**config.mk**
```make
export PLATFORM = asap7
export DESIGN_NAME = param_updown_counter
export DESIGN_NICKNAME = d
export VERILOG_FILES = /design/src/rtl/param_updown_counter.sv
export SDC_FILE = /design/constraint.sdc
export NUM_CORES = 1
export LEC_CHECK = 0
export ABC_AREA = 1
export BUFFER_PORTS_ARGS = -buffer_cell BUFx2_ASAP7_75t_R
export CAP_MARGIN = 20
export CORE_AREA = 1 1 5.1 5.3
export CORNER = WC
export DETAILED_ROUTE_END_ITERATION = 7
export DIE_AREA = 0 0 6.1 6.3
export HOLD_SLACK_MARGIN = 5.0
export PLACE_DENSITY_LB_ADDON = 0.08
export SKIP_LAST_GASP = 1
export SYNTH_ARGS = -nofsm -noshare
export SYNTH_HDL_FRONTEND = slang
export SYNTH_SLANG_ARGS = --single-unit
```
**constraint.sdc**
```tcl
# times in ps, capacitances in fF
create_clock -name clk -period 666 [get_ports clk]
set_clock_uncertainty 5 [all_clocks]
set_input_delay 133.2 -clock clk [delete_from_list [all_inputs] [get_ports clk]]
set_output_delay 133.2 -clock clk [all_outputs]
set_load 5 [all_outputs]
```
**src/rtl/param_updown_counter.sv**
```systemverilog
// -----------------------------------------------------------------------------
// param_updown_counter
//
// Parametrised modulo-MODULUS up/down counter. Generalises the fixed 3-bit
// Moore/Mealy counter examples. It adds a count enable, a synchronous clamped
// load, a choice of wrap or saturate at the range ends, a Mealy terminal-count
// pulse and a sticky overflow flag.
//
// Parameters
//   WIDTH    bit width of state/out/load_val
//   MODULUS  number of count states; the count stays in 0..MODULUS-1
//   WRAP     1: wrap around at either end, 0: hold (saturate) at either end
//
// Ports
//   clk         in   1      rising-edge clock
//   rst         in   1      asynchronous active-high reset
//   en          in   1      count enable
//   mode        in   1      1 = count up, 0 = count down
//   load        in   1      synchronous load request (has priority over en)
//   load_val    in   WIDTH  value to load, clamped to MODULUS-1
//   clr_ovf     in   1      synchronous clear of ovf
//   out         out  WIDTH  registered count (Moore output, equals state)
//   state       out  WIDTH  current state register
//   next_state  out  WIDTH  value state takes at the next edge (combinational)
//   tc          out  1      terminal count, combinational (Mealy)
//   ovf         out  1      sticky boundary-hit flag, registered
// -----------------------------------------------------------------------------
module param_updown_counter #(
   parameter int unsigned WIDTH   = 3,
   parameter int unsigned MODULUS = 8,
   parameter bit          WRAP    = 1'b1
) (
   input  logic             clk,
   input  logic             rst,
   input  logic             en,
   input  logic             mode,
   input  logic             load,
   input  logic [WIDTH-1:0] load_val,
   input  logic             clr_ovf,
   output logic [WIDTH-1:0] out,
   output logic [WIDTH-1:0] state,
   output logic [WIDTH-1:0] next_state,
   output logic             tc,
   output logic             ovf
);

   // The modulus must give at least two states and fit in WIDTH bits.
   if ((MODULUS < 2) || (longint'(MODULUS) > (longint'(1) << WIDTH))) begin : g_bad_params
      $error("param_updown_counter: MODULUS must satisfy 2 <= MODULUS <= 2**WIDTH");
   end

   localparam logic [WIDTH-1:0] MAX_VAL = WIDTH'(MODULUS - 1);
   localparam logic [WIDTH-1:0] ONE     = WIDTH'(1);

   logic [WIDTH-1:0] state_q;
   logic [WIDTH-1:0] state_d;
   logic [WIDTH-1:0] load_clamped;
   logic             at_max;
   logic             at_min;
   logic             tc_c;
   logic             ovf_q;

   assign at_max = (state_q == MAX_VAL);
   assign at_min = (state_q == '0);

   // An out-of-range load value is clamped to the top of the range.
   // load_val < MODULUS is the same test as load_val <= MAX_VAL.
   assign load_clamped = (load_val > MAX_VAL) ? MAX_VAL : load_val;

   // tc fires whenever an enabled, unloaded step would cross a range end.
   // It fires in both wrap and saturate modes.
   assign tc_c = en & ~load & ((mode & at_max) | (~mode & at_min));

   always_comb begin
      state_d = state_q;
      if (load) begin
         state_d = load_clamped;
      end else if (en) begin
         if (mode) begin
            if (at_max) state_d = WRAP ? '0 : MAX_VAL;
            else        state_d = state_q + ONE;
         end else begin
            if (at_min) state_d = WRAP ? MAX_VAL : '0;
            else        state_d = state_q - ONE;
         end
      end
   end

   always_ff @(posedge clk or posedge rst) begin
      if (rst) state_q <= '0;
      else     state_q <= state_d;
   end

   // A boundary hit sets ovf, and setting wins over a clear on the same edge.
   // A load leaves ovf unchanged.
   always_ff @(posedge clk or posedge rst) begin
      if (rst)          ovf_q <= 1'b0;
      else if (tc_c)    ovf_q <= 1'b1;
      else if (clr_ovf) ovf_q <= 1'b0;
   end

   assign out        = state_q;
   assign state      = state_q;
   assign next_state = state_d;
   assign tc         = tc_c;
   assign ovf        = ovf_q;

endmodule

```
==> results of run 1 <==
registers in the layout (all words and copies together) (netlist names):
signal and count:
out 3, ovf 1
cell usage in the layout, fill, tap and decap left out, drive strengths merged:
master     netlist  final
BUF              3     22
INV              8      8
DFFASRHQN        4      4
TIEHI            1      4
NAND2            4      4
NOR2             4      4
AO21             3      3
AOI21            3      3
AND2             2      2
XOR2             2      2
NAND3            1      1
OAI22            1      1
XNOR2            1      1
area by class of cell:
cell class	instances	area, um2
Clock buffer	3	0.219
Fill cell	102	9.43
Inverter	8	0.394
Multi-Input combinational cell	21	2.41
Sequential cell	4	1.52
Tap cell	30	0.875
Tie cell	4	0.175
Timing Repair Buffer	19	1.39
cell families (layout without fill, tap and decap cells):
kind of cell	Yosys count	after routing	synth area share
buf+inv	11	30	0.134
other cells	1	4	0.00955
xor+xnor	3	3	0.108
compound gates	7	7	0.166
flops	4	4	0.331
simple gates	11	11	0.252
power by group:
part | switching (W) | leakage (nW) | internal (W)
Clock | 0.00000208 | 2.83 | 0.00000352
Combinational | 0.00000706 | 48.4 | 0.00000452
Sequential | 0.00000118 | 9.65 | 0.00000550
Total | 0.0000103 | 60.9 | 0.0000135
critical path, cell delays in order, from the launching register on:
cell and delay [ps]:
DFFASRHQNx1 133, NOR2x2 43, NAND2x2 24, AOI21x1 19
XOR2x2 52, AOI21x1 16, BUFx2 49
stage by stage:
step	hold WS, ps	setup WS, ps	total power (W)	instance area (um2)	util
5_1_grt	79.6	124	0.0000250	6.97	0.425
6_report	76.7	140	0.0000239	6.97	0.425
4_1_cts	78.0	136	0.0000243	6.97	0.425
3_3_place_gp	76.9	162	0.0000186	6.75	0.412
3_5_place_dp	78.1	164	0.0000186	6.75	0.412
2_1_floorplan	73.8	212	0.0000156	4.71	-
routing by layer:
metal / up-vias / part of all wire
M2: 167 / 0.31
M6: 0 / 0
M5: 0 / 0.069
M3: 23 / 0.41
M4: 8 / 0.18
M7: - / 0
M1: 146 / -
worst min-delay path by stage:
stage / startpoint / slack, ps / cells after the start / end
after floorplan: ovf / 74 / 1 / ovf
after global placement: ovf / 77 / 1 / ovf
after detailed placement: ovf / 78 / 1 / ovf
after CTS: ovf / 78 / 1 / ovf
after global routing: ovf / 80 / 1 / ovf
final: ovf / 77 / 1 / ovf
==> results by group, run 1 <==
Synthesis
  – Synth top area share: 0.331
  – Synth Area per Inst: 0.124 um2
  – Yosys cell types: 17
  – Most frequent cells after synthesis: 7 x INVx1, 4 x DFFASRHQNx1
  – Sequential share of the synthesized area: 0.331
  – Post-Syn Area: 4.58 um2
  – Yosys warns: 1
  – Async SR Flop Fraction: 1.00
  – Cell count after synthesis: 37
  – Largest area contributor in the netlist: DFFASRHQNx1
  – Synthesized flop and latch total: 4
  – Main area contributors after synthesis: DFFASRHQNx1 33%, AOI21x1 7.6%, INVx1 6.7%
  – Top-count cell post-synth: INVx1
  – Top_reg_cell synth: DFFASRHQNx1

Critical path
  – Critical R2R Capture: out[2]
  – Crit. End Element: output port
  – CP startpoint: out[0]
  – Worst endpoint data arrival time: 387 ps
  – Reg2Reg Depth: 5
  – Reg2Reg Setup Slack: 342 ps
  – FF-to-FF Start: out[0]
  – Worst Setup EP: next_state[2]
  – Crit-path max FO: 5
  – CP Launch Type: register
  – Crit path kind: reg2out
  – Worst path required time: 528 ps

GRT
  – GR peak layer: M2
  – Final global-route overflow total: 0
  – Largest net degree at the start of global routing: 7
  – Gr usage total: 0.0322
  – First-pass GRT wire length: 144 um
  – Vias in the first global route: 374
  – M4 usage: 0.0390
  – M3 Resource Use GR: 0.0480
  – M2 Use GR: 0.0566

CTS
  – Maximum root-to-sink buffer count: 2
  – Post_cts resized: 0
  – Clock transition at the registers of the reported paths: 15 ps
  – CTS tree: built
  – Root Driver: BUFx2
  – Post-CTS setup buffer count: 0
  – Worst-Skew Late Latency: between 40 and 50 ps
  – Number of CTS-inserted buffers: 3
  – H-tree levels: 1
  – Cts-stage hold buffer count: 0
  – Clock sinks: 4

Timing
  – Fin crit share: 0.789
  – Final setup vio count: 0
  – Max Clock Freq: 1.90 GHz
  – Slew headroom: 0.597
  – Slew @ Worst Pin: 129 ps
  – Unrepaired setup endpoints after global routing: false
  – Final-report max-slew violation count: 0
  – Final min period: 526 ps
  – Final number of hold-violating endpoints: 0
  – Setup TNS: 0 ps

Placed design
  – Hpwl dp: around 80 um
  – PortBufs: 19
  – Cell count after placement: 86
  – Final Wtd Congestion: 0.483

Floorplanning
  – Top Ports: 20
  – Core Rows: 15
  – DIE WIDTH: 6.10 um
  – Die ar.: about 38 um2
  – Chip height: between 6 and 7 um
  – Starting density of the core: 0.279
  – Core area: 16.4 um2

Detailed routing
  – First drt pass iteration count: 3
  – Via count: 344
  – Remaining DRCs: 0
  – Initial DRC Count: 1
  – Vias per inst: 3.87
  – M4 WL: 16 um
  – WL/cell: 0.978 um
  – Antenna Violating Nets Remaining: 0
  – M3 Routed Length: approximately 36 um
  – M2 wire length: 27 um
  – WL final: 87 um

Worst hold path
  – HP Class: reg2reg

Layout
  – Diode count: 0
  – Fin cells: 89
  – Share of layout cells above drive strength 1: 0.492
  – Synth-to-layout area growth: 52.2%
  – Nets: 70

Run
  – MaxCap Viol Count: 0

Power and ir drop
  – Max IR drop VDD: ~0.9 mV
  – P per Cell Area: around 3400 nW/um2
  – Leakage power: 60.9 nW

Outcome
  – Outcome: completed
Note: power is estimated with default switching activity, not from simulation.
==> run 2, diff against run 1 <==
- ABC_AREA: 1 -> 0
- clock period: 666 -> 460 ps (I/O delays scaled with it)
==> results by group, run 2 <==
Timing
  – Final-report max-slew violation count: 0
  – Unrepaired setup endpoints after global routing: true
  – Final number of hold-violating endpoints: 0
  – Final min period: 461 ps
  – Setup TNS: -0.613 ps
  – Slew headroom: 0.750
  – Max Clock Freq: about 2.2 GHz
  – Final setup vio count: 2
  – Slew @ Worst Pin: 80.0 ps
  – Fin crit share: 1.00
  – Final worst setup slack: -0.603 ps

Placed design
  – Cell count after placement: 84
  – PortBufs: 19
  – Placement Cell Area: roughly 6.5 um2
  – Hpwl dp: 83 um
  – Final Wtd Congestion: 0.467

Critical path
  – Crit. End Element: output port
  – Crit path kind: reg2out
  – Crit-path max FO: 4
  – CP Launch Type: register
  – Reg2Reg Depth: 5
  – Worst endpoint data arrival time: roughly 360 ps
  – Worst path required time: ~360 ps

Power and ir drop
  – Overall power consumption: 0.0000360 W
  – P per Cell Area: 4910 nW/um2
  – Max IR drop VDD: just over 1 mV
  – Leakage power: 71.7 nW

Synthesis
  – Async SR Flop Fraction: 1.00
  – Top_reg_cell synth: DFFASRHQNx1
  – Largest area contributor in the netlist: DFFASRHQNx1
  – Synthesized flop and latch total: 4
  – Synth top area share: 0.340
  – Sequential share of the synthesized area: 0.340
  – Post-Syn Area: between 4 and 5 um2
  – Yosys warns: 1
  – Most frequent cells after synthesis: 5 x INVx1, 4 x DFFASRHQNx1, 3 x AND2x2, 3 x BUFx2, 3 x OR4x1
  – Cell count after synthesis: 36
  – Top-count cell post-synth: INVx1
  – Synth Area per Inst: about 0.12 um2
  – Yosys cell types: 22
  – Main area contributors after synthesis: DFFASRHQNx1 34%, OR4x1 6.9%, AND2x2 5.9%

GRT
  – Final global-route overflow total: 0
  – Gr usage total: 0.0366
  – First-pass GRT wire length: 169 um
  – Vias in the first global route: 431
  – Largest net degree at the start of global routing: 7

Layout
  – Share of layout cells above drive strength 1: 0.619
  – Most common cell after layout, fill and taps aside: BUFx2
  – Leading cell types in the layout, fill and taps excluded: 23 x BUFx2, 5 x INVx1, 4 x DFFASRHQNx1, 4 x TIEHIx1, 4 x BUFx3
  – Synth-to-layout area growth: 64.4%
  – Nets: 74
  – Final core occ: 0.447
  – Fin cells: 93
  – Diode count: 0
  – Final Cell Area: 7.33 um2
  – Max FFs per register: 3

CTS
  – H-tree levels: 1
  – Number of CTS-inserted buffers: 3
  – Clock transition at the registers of the reported paths: 15 ps
  – Maximum root-to-sink buffer count: 2
  – Clock sinks: 4
  – Worst-Skew Late Latency: around 50 ps
  – Cts-stage hold buffer count: 0
  – CTS tree: built
  – Root Driver: BUFx2

Detailed routing
  – First drt pass iteration count: 1
  – Remaining DRCs: 0
  – WL final: 103 um
  – Initial DRC Count: 0
  – Via count: 407
  – Vias per inst: 4.38
  – WL/cell: 1.11 um
  – Antenna Violating Nets Remaining: 0

Floorplanning
  – Core area: 16.4 um2
  – Starting density of the core: 0.272
  – Top Ports: 20
  – DIE WIDTH: 6.10 um
  – Core Rows: 15
  – Chip height: 6.30 um
  – Die ar.: 38.4 um2

Worst hold path
  – HP Class: in2async

Run
  – MaxCap Viol Count: 0

Outcome
  – Violated checks: negative setup slack
  – Outcome: finished, violations left
==> run 2: power by group <==
group	internal [W]	leakage (nW)	total, W	switching [W]
registers	0.00000761	9.32	0.00000888	0.00000125
clock network	0.00000510	2.83	0.00000821	0.00000311
logic	0.00000866	59.5	0.0000189	0.0000102
total	0.0000214	71.7	0.0000360	0.0000146
==> run 2: through the flow <==
step           setup slack (ps)  hold WS, ps
2_1_floorplan              62.1         71.6
3_3_place_gp               36.0         96.1
3_5_place_dp               36.6         96.4
4_1_cts                  -0.676         47.6
5_1_grt                   -11.1         48.4
6_report                 -0.603         47.4
==> run 2: worst paths after layout <==
kind	from	to	slack (ps)
worst max-delay path	out[0]	tc	-0.6
max in group asynchronous	rst	out[1]	387
worst max register to register	out[0]	out[0]	129
min in group clk	clr_ovf	ovf	72
worst min register to register	ovf	ovf	96
worst min-delay path	rst	out[0]	47
==> run 2: layout make-up <==
type | count | area, um2
repair buffers | 25 | 1.95
flip-flops and latches | 4 | 1.52
inverters | 8 | 0.437
clock buffers | 3 | 0.219
well taps | 30 | 0.875
fillers | 103 | 9.07
tie cells | 4 | 0.175
multi-input cells | 19 | 2.16
==> run 2: critical path: stages, from the launching register on <==
cell	delay, ps
DFFASRHQNx1	116
BUFx3	45
OR4x1	53
NAND2x1	23
AND3x1	39
BUFx3	36
==> run 2: repair_timing <==
item	in CTS	in global routing
endpoints found under the setup margin	2	4
gates resized for setup	4	3
setup buffers	3	3
pin swaps	0	1
==> run 2: cells by family (layout without fill, tap and decap cells) <==
family                    count (synthesis)  after routing  synth area share
AOI/OAI and AO/OA                         4              4             0.121
and+or+nand+nor                          12             12             0.252
buffers and inverters                    12             36             0.167
xor gates and xnor gates                  3              3             0.111
DFF                                       4              4             0.340
other                                     1              4           0.00980
==> run 2: metal layers <==
| layer | up-vias | GRT usage | routed length (um) |
|---|---|---|---|
| M7 | - | 0 | 0 |
| M3 | 25 | 0.0659 | 48 |
| M5 | 0 | 0.0283 | 7 |
| M4 | 13 | 0.0195 | 11 |
| M1 | 162 | - | - |
| M2 | 207 | 0.0677 | 35 |
| M6 | 0 | 0 | 0 |
==> run 3, diff against run 2 <==
- SKIP_CTS_REPAIR_TIMING: default -> 1
- clock period: 460 -> 530 ps (I/O delays scaled with it)
==> results by group, run 3 (same netlist as run 2, synthesis figures left out) <==
Outcome
  – Outcome: completed

Power and ir drop
  – Max IR drop VDD: 0.929 mV
  – Leakage power: about 62 nW
  – P per Cell Area: approximately 4300 nW/um2
  – P_sw: 0.0000121 W
  – Clock power share: 0.243
  – Seq pwr share: 0.272
  – Switching Share: 0.418
  – Pint: ~0.000017 W
  – Combinational Power Share: 0.484

Floorplanning
  – Starting density of the core: 0.272
  – Core Rows: 15
  – DIE WIDTH: 6.10 um
  – Chip height: between 6 and 7 um
  – Top Ports: 20
  – Core area: 16.4 um2
  – Die ar.: just under 40 um2

CTS
  – CTS tree: built
  – Clock transition at the registers of the reported paths: 15 ps
  – Number of CTS-inserted buffers: 3
  – Clock sinks: 4
  – Maximum root-to-sink buffer count: 2
  – H-tree levels: 1
  – Worst-Skew Late Latency: 50 ps
  – Root Driver: BUFx2

Layout
  – Max FFs per register: 3
  – Diode count: 0
  – Most common cell after layout, fill and taps aside: BUFx2
  – Leading cell types in the layout, fill and taps excluded: 22 x BUFx2, 5 x INVx1, 4 x DFFASRHQNx1, 4 x TIEHIx1
  – Share of layout cells above drive strength 1: 0.579
  – Fill count: 109
  – Nets: 68
  – Synth-to-layout area growth: 51.7%

Timing
  – Final min period: 491 ps
  – Min Hold Slack: 63.1 ps
  – Final number of hold-violating endpoints: 0
  – Final setup vio count: 0
  – Final-report max-slew violation count: 0
  – Slew headroom: 0.703
  – Max Clock Freq: 2.04 GHz
  – Setup TNS: 0 ps
  – Slew @ Worst Pin: ~95 ps
  – Unrepaired setup endpoints after global routing: false
  – Fin crit share: 0.925

Placed design
  – Hpwl dp: 90.4 um
  – Final Wtd Congestion: 0.464
  – PortBufs: 19

Detailed routing
  – Vias per inst: between 4 and 5
  – Remaining DRCs: 0
  – WL/cell: 1.17 um
  – First drt pass iteration count: 1
  – Antenna Violating Nets Remaining: 0
  – Via count: 386
  – WL final: 102 um
  – Initial DRC Count: 0

Critical path
  – CP max stage delay: 121 ps
  – Worst endpoint data arrival time: about 380 ps
  – Worst path required time: 419 ps
  – Crit. End Element: output port
  – CP Launch Type: register
  – Crit path kind: reg2out
  – Slowest CP cell: DFFASRHQNx1
  – Crit-path cells: XOR2x2 > AND2x2 > XNOR2x1 > AO21x2 > BUFx2
  – Crit-path max FO: 5

GRT
  – Final global-route overflow total: 0
  – Gr usage total: 0.0366
  – First-pass GRT wire length: 173 um
  – Vias in the first global route: 411
  – Largest net degree at the start of global routing: 7

Run
  – MaxCap Viol Count: 0

Worst hold path
  – HP Class: in2async
[run 3: cell type report]
cell class / count / area (um2) / share of cell area
tie: 4 / 0.175 / 0.0259
timing repair buffer: 19 / 1.39 / 0.205
sequential: 4 / 1.52 / 0.224
inverter: 8 / 0.437 / 0.0647
tap: 30 / 0.875 / 0.129
clock buffer: 3 / 0.219 / 0.0323
multi-input combinational: 19 / 2.16 / 0.319
[run 3: power by group through the flow]
stage | combinational, W | clock, W | sequential [W]
6_report | 0.0000140 | 0.00000705 | 0.00000789
5_1_grt | 0.0000146 | 0.00000775 | 0.00000801
4_1_cts | 0.0000142 | 0.00000728 | 0.00000791
3_5_place_dp | 0.0000141 | 0 | 0.00000800
3_3_place_gp | 0.0000141 | 0 | 0.00000801
2_1_floorplan | 0.0000108 | 0 | 0.00000786
[run 3: critical path: cells and delay by family (launching register included)]
family                    cells  cell delay, ps
DFF                           1             121
and+or+nand+nor               1              32
AOI/OAI and AO/OA             1              39
xor gates and xnor gates      2              96
buffers and inverters         1              42
[run 3: worst paths after layout]
path                               from       endpoint  slack (ps)  cells past startpoint
worst min-delay path                rst            ovf          63                      2
max in group asynchronous           rst         out[2]         440                      2
min in group clk                clr_ovf            ovf          88                      3
worst min register to register      ovf            ovf          97                      2
worst max-delay path             out[0]  next_state[1]          39                      5
worst max register to register   out[0]         out[1]         205                      4
[run 3: metrics by stage]
stage,utilization,setup WS (ps),total power (W),cells,area [um2]
finish,0.412,39.5,0.0000290,87,6.77
global route,0.412,28.3,0.0000304,87,6.77
CTS,0.412,38.1,0.0000294,87,6.77
detailed placement,0.399,87.7,0.0000221,84,6.55
global placement,0.399,87.1,0.0000222,84,6.55
floorplan,-,118,0.0000187,39,4.59
[run 3: metal layers]
metal / share of wire / GRT usage / wire length (um)
M7: 0 / 0 / 0
M6: 0 / 0 / 0
M5: 0.088 / 0.0294 / 9
M4: 0.098 / 0.0195 / 10
M3: 0.42 / 0.0578 / 43
M2: 0.38 / 0.0772 / 39
